<file path="src/rtl/bcd_countdown_timer.sv">
// Multi-digit BCD countdown timer with tick-qualified decrement, sensor hold,
// one-cycle done pulse and per-digit borrow flags for the display path.
module bcd_countdown_timer #(
    parameter int unsigned DIGITS      = 4,
    parameter int unsigned SEXAGESIMAL = 1
) (
    input  logic                  clk,
    input  logic                  rst_n,
    input  logic                  tick,
    input  logic                  load,
    input  logic [4*DIGITS-1:0]   load_value,
    input  logic                  start,
    input  logic                  stop,
    input  logic                  hold,
    output logic [4*DIGITS-1:0]   count,
    output logic                  running,
    output logic                  paused,
    output logic                  zero,
    output logic                  done,
    output logic [DIGITS-1:0]     borrow
);

    typedef enum logic [1:0] {
        S_IDLE,
        S_RUN,
        S_PAUSED,
        S_DONE
    } state_t;

    state_t state;

    logic [4*DIGITS-1:0] dec_value;
    logic [DIGITS-1:0]   dec_borrow;
    logic                dec_zero;
    logic                chain;

    // Odd digits are tens of seconds/minutes in sexagesimal mode.
    function automatic logic [3:0] digit_max(input int unsigned idx);
        return ((SEXAGESIMAL != 0) && (idx % 2 == 1)) ? 4'd5 : 4'd9;
    endfunction

    function automatic logic [4*DIGITS-1:0] clamp_bcd(input logic [4*DIGITS-1:0] v);
        logic [4*DIGITS-1:0] r;
        r = v;
        for (int unsigned i = 0; i < DIGITS; i++) begin
            if (v[4*i +: 4] > digit_max(i)) begin
                r[4*i +: 4] = digit_max(i);
            end
        end
        return r;
    endfunction

    assign zero = (count == '0);

    // Whole borrow chain resolves in one cycle, so no digit ever holds an invalid code.
    always_comb begin
        dec_value  = count;
        dec_borrow = '0;
        chain      = 1'b1;
        for (int unsigned i = 0; i < DIGITS; i++) begin
            if (chain) begin
                if (count[4*i +: 4] == 4'd0) begin
                    dec_value[4*i +: 4] = digit_max(i);
                    dec_borrow[i]       = 1'b1;
                end else begin
                    dec_value[4*i +: 4] = count[4*i +: 4] - 4'd1;
                    chain               = 1'b0;
                end
            end
        end
        dec_zero = (dec_value == '0);
    end

    always_ff @(posedge clk or negedge rst_n) begin
        if (!rst_n) begin
            count   <= '0;
            state   <= S_IDLE;
            running <= 1'b0;
            paused  <= 1'b0;
            done    <= 1'b0;
            borrow  <= '0;
        end else begin
            done   <= 1'b0;
            borrow <= '0;
            if (load) begin
                count   <= clamp_bcd(load_value);
                state   <= S_IDLE;
                running <= 1'b0;
                paused  <= 1'b0;
            end else if (stop) begin
                state   <= S_IDLE;
                running <= 1'b0;
                paused  <= 1'b0;
            end else begin
                case (state)
                    S_IDLE: begin
                        if (start && !zero) begin
                            state   <= S_RUN;
                            running <= 1'b1;
                        end
                    end
                    S_RUN: begin
                        if (hold) begin
                            state   <= S_PAUSED;
                            running <= 1'b0;
                            paused  <= 1'b1;
                        end else if (tick && !zero) begin
                            count  <= dec_value;
                            borrow <= dec_borrow;
                            if (dec_zero) begin
                                state   <= S_DONE;
                                running <= 1'b0;
                                done    <= 1'b1;
                            end
                        end
                    end
                    S_PAUSED: begin
                        // Resume only; a tick coincident with hold release is dropped.
                        if (!hold) begin
                            state   <= S_RUN;
                            paused  <= 1'b0;
                            running <= 1'b1;
                        end
                    end
                    S_DONE: begin
                    end
                    default: begin
                        state   <= S_IDLE;
                        running <= 1'b0;
                        paused  <= 1'b0;
                    end
                endcase
            end
        end
    end

endmodule

</file>
<file path="config.mk">
export PLATFORM = asap7
export DESIGN_NAME = bcd_countdown_timer
export DESIGN_NICKNAME = d
export VERILOG_FILES = /design/src/rtl/bcd_countdown_timer.sv
export SDC_FILE = /design/constraint.sdc
export NUM_CORES = 1
export LEC_CHECK = 0
export ABC_AREA = 1
export BUFFER_PORTS_ARGS = -buffer_cell BUFx2_ASAP7_75t_R
export CAP_MARGIN = 0
export CORE_MARGIN = 1
export CORE_UTILIZATION = 56
export CORNER = TC
export DETAILED_ROUTE_END_ITERATION = 8
export PLACE_DENSITY = 0.91
export SLEW_MARGIN = 20
export SYNTH_ARGS = -nofsm -noshare
export SYNTH_HDL_FRONTEND = slang
export SYNTH_SLANG_ARGS = --single-unit
</file>
<file path="constraint.sdc">
# times in ps, capacitances in fF
create_clock -name clk -period 470 [get_ports clk]
set_input_delay 94 -clock clk [delete_from_list [all_inputs] [get_ports clk]]
set_output_delay 94 -clock clk [all_outputs]
set_load 1 [all_outputs]
</file>
==> impl_metrics.env <==
export IMPL_min_path_type="input port to asynchronous set/reset pin"
export IMPL_fin_skew_ps=4.26
export IMPL_design_area_um2=35.5
export IMPL_die_y_um=9.32
export IMPL_rsz0062_at_grt="false"
export IMPL_dp_hpwl_um=486
export IMPL_die_x_um=9.32
export IMPL_cp_start_kind="flop"
export IMPL_fin_tns_setup_ps=0
export IMPL_power_leakage_nw=24.5
export IMPL_hold_ws_ps=51.9
export IMPL_multi_input_area_um2=17.7
export IMPL_grt_pass1_vias=2260
export IMPL_cts_root_buf="BUFx2"
export IMPL_drive_above_1_share_pct=29.0
export IMPL_numCtsBuffers=3
export IMPL_worst_pin_slew_ps=133
export IMPL_grt_use_total_pct=8.59
export IMPL_wirelength_um=584
export IMPL_numClockSinks=24
export IMPL_critPathRequiredTime_ps=506
export IMPL_drtIter0Drc=46
export IMPL_wl_m2_um=196
export IMPL_status="finished clean"
export IMPL_cts_buffer_depth=2
export IMPL_power_switching_mw=0.0657
export IMPL_drv_slew=0
export IMPL_synth_distinct_cells=33
export IMPL_cp_arrival_ps=451
export IMPL_crit_fanout=16
export IMPL_diodes=0
export IMPL_critical_path_buf_inv_count=1
export IMPL_via_per_inst=6.16
export IMPL_utilization_pct=69.4
export IMPL_cp_num_cells=10
export IMPL_area_growth_syn_to_layout_pct=18.4
export IMPL_synth_most_common_cell="INVx1"
export IMPL_post_route_min_period_ps=415
export IMPL_insertion_delay_ps=49
export IMPL_layout_nets=345
export IMPL_synth_main_ff_cell="DFFASRHQNx1"
export IMPL_std_cell_rows=26
export IMPL_clk_pin_slew_ps=43
export IMPL_htreeDepth=1
export IMPL_wl_per_cell_um=1.57
export IMPL_drc_errors=0
export IMPL_synth_seq_cells=24
export IMPL_grt_overflow=0
export IMPL_synthCells=256
export IMPL_clkPwrFrac_pct=20.7
export IMPL_hold_viol=0
export IMPL_m3WireLength_um=306
export IMPL_synth_avg_cell_area_um2=0.117
export IMPL_cts_resized=0
export IMPL_relSlewSlack_pct=58.5
export IMPL_detail_route_antenna_nets=0
export IMPL_ir_drop_uv=1480
export IMPL_synthDominantCellAreaShare_pct=30.3
export IMPL_start_util_pct=58.7
export IMPL_post_cts_repair_setup_buffers=0
export IMPL_design_die_area_um2=86.9
export IMPL_pwr_share_seq_pct=34.9
export IMPL_final_setup_viol_count=0
export IMPL_crit_top_cell="NOR2x2"
export IMPL_drt_first_pass_iters=4
export IMPL_io_buffers=45
export IMPL_synth_common_cells="51 x INVx1, 26 x NOR2x1, 24 x DFFASRHQNx1, 23 x NAND2x1, 20 x AO21x1"
export IMPL_netlist_area_um2=30.0
export IMPL_rr_worst_depth=10
export IMPL_routabilityCongestion=0.531
export IMPL_critPathTopFamily="simple AND/OR/NAND/NOR gates"
export IMPL_cts_tree="done"
export IMPL_ys_top_cells_by_area="DFFASRHQNx1 30%, NOR2x1 7.6%, INVx1 7.4%"
export IMPL_ys_seq_area_share_pct=30.3
export IMPL_powerDensity_mw_per_mm2=4460
export IMPL_internal_power_mw=0.0929
export IMPL_crit_chain="NAND2x2 -> NOR2x2 -> NAND2x2 -> NOR2x2 -> AO21x2 -> NOR2x2 -> NOR2x2 -> INVx2 -> AND2x2 -> AO21x2"
export IMPL_critical_path_class="flop to flop"
export IMPL_via_count=2298
export IMPL_core_region_area_um2=51.2
export IMPL_yosysWarnings=1
export IMPL_p_comb_share_pct=44.5
export IMPL_end_kind="flop"
export IMPL_slowest_delay_ps=96
export IMPL_n_fill_cell=282
export IMPL_fin_crit_sh_pct=88.4
export IMPL_async_reset_ff_share_pct=100
export IMPL_regArea_um2=9.10
export IMPL_fmax_ghz=2.41
export IMPL_grt_pass1_wl_um=985
export IMPL_grt_max_degree=25
export IMPL_hold_buffers=0
export IMPL_drv_cap=0
export IMPL_critPathSlowestCell="DFFASRHQNx1"
export IMPL_dpl_cell_area_um2=35.1
export IMPL_io_pins=47
export IMPL_swShare_pct=41.4
export IMPL_m4_wirelength_um=60
export IMPL_synth_top_area_cell="DFFASRHQNx1"
[layout by cell type, fill, tap and decap left out]
| master | instances |
|---|---|
| NOR2x2 | 5 |
| AO21x1 | 20 |
| AND2x2 | 17 |
| OR3x1 | 4 |
| AND2x4 | 1 |
| XOR2x2 | 7 |
| BUFx3 | 1 |
| AO32x1 | 1 |
| NAND2x2 | 2 |
| AO221x1 | 2 |
| OA21x2 | 3 |
| AO22x1 | 6 |
| OAI22x1 | 2 |
| NAND3x1 | 3 |
| AOI211x1 | 1 |
| XNOR2x2 | 1 |
| NOR2x1 | 26 |
| AO21x2 | 3 |
| INVx1 | 51 |
| NAND2x1 | 23 |
| DFFASRHQNx1 | 24 |
| AOI21x1 | 12 |
| TIEHIx1 | 24 |
| TIELOx1 | 1 |
| BUFx8 | 1 |
| OAI21x1 | 11 |
| OR2x2 | 1 |
| AND3x1 | 11 |
| BUFx2 | 48 |
| AND4x1 | 3 |
| OA211x2 | 1 |
| NOR3x1 | 3 |
| INVx2 | 2 |
[metal layers]
metal	vias to the layer above	track usage, %	part of all wire [%]
M3	130	19.0	52
M6	0	0	0
M5	0	2.01	3.6
M1	914	-	-
M7	-	0	0
M4	28	2.72	10
M2	1226	17.7	34
[sequential cells by signal, summed over array words and instances, names as in the netlist]
register and cells:
done 1, running 1, paused 1, count 16
borrow 3, state 2
[cells by family (layout without fill, tap and decap cells)]
group           after synthesis  count (layout)  synth area share, %
simple gates                 99              99                 32.0
compound gates               62              62                 22.7
buf+inv                      61             103                 10.4
flops                        24              24                 30.3
xor+xnor                      8               8                 4.27
other cells                   2              25                0.291
[power by group through the flow]
| stage | sequential [mW] | combinational, mW | clock, mW |
|---|---|---|---|
| floorplan | 0.0545 | 0.0588 | 0 |
| global placement | 0.0567 | 0.0699 | 0 |
| detailed placement | 0.0569 | 0.0703 | 0 |
| CTS | 0.0553 | 0.0705 | 0.0329 |
| global route | 0.0558 | 0.0740 | 0.0346 |
| finish | 0.0553 | 0.0705 | 0.0328 |
[path summary, 6_finish.rpt]
path                            slack [ps]            startpoint               endpoint
worst max-delay path                    55  count[4]$_DFFE_PN0P_   count[1]$_DFFE_PN0P_
worst min register to register          61  count[0]$_DFFE_PN0P_   count[0]$_DFFE_PN0P_
worst min-delay path                    52                 rst_n    borrow[1]$_DFF_PN0_
max in group asynchronous              390                 rst_n  count[13]$_DFFE_PN0P_
worst max register to register          55  count[4]$_DFFE_PN0P_   count[1]$_DFFE_PN0P_
min in group clk                        61  count[0]$_DFFE_PN0P_   count[0]$_DFFE_PN0P_
[per-stage QoR]
step                total power [mW]  setup slack, ps  instances
floorplan                      0.113              120        279
global placement               0.127             78.8        369
detailed placement             0.127             65.0        369
CTS                            0.159             57.5        373
global route                   0.164             39.2        373
finish                         0.159             54.6        373
[worst reg2reg max path: stages (launching register included)]
cell	delay, ps
DFFASRHQNx1	96
NAND2x2	36
NOR2x2	27
NAND2x2	32
NOR2x2	28
AO21x2	39
NOR2x2	23
NOR2x2	34
INVx2	40
AND2x2	30
AO21x2	15
[final cells by class]
class	instances	share of cell area (%)
clock buffer	4	1.11
inverter	53	6.61
multi-input combinational	169	49.9
sequential	24	25.6
tap	52	4.27
tie	25	3.08
timing repair buffer	46	9.48
Power figures use the tool's default switching activity.
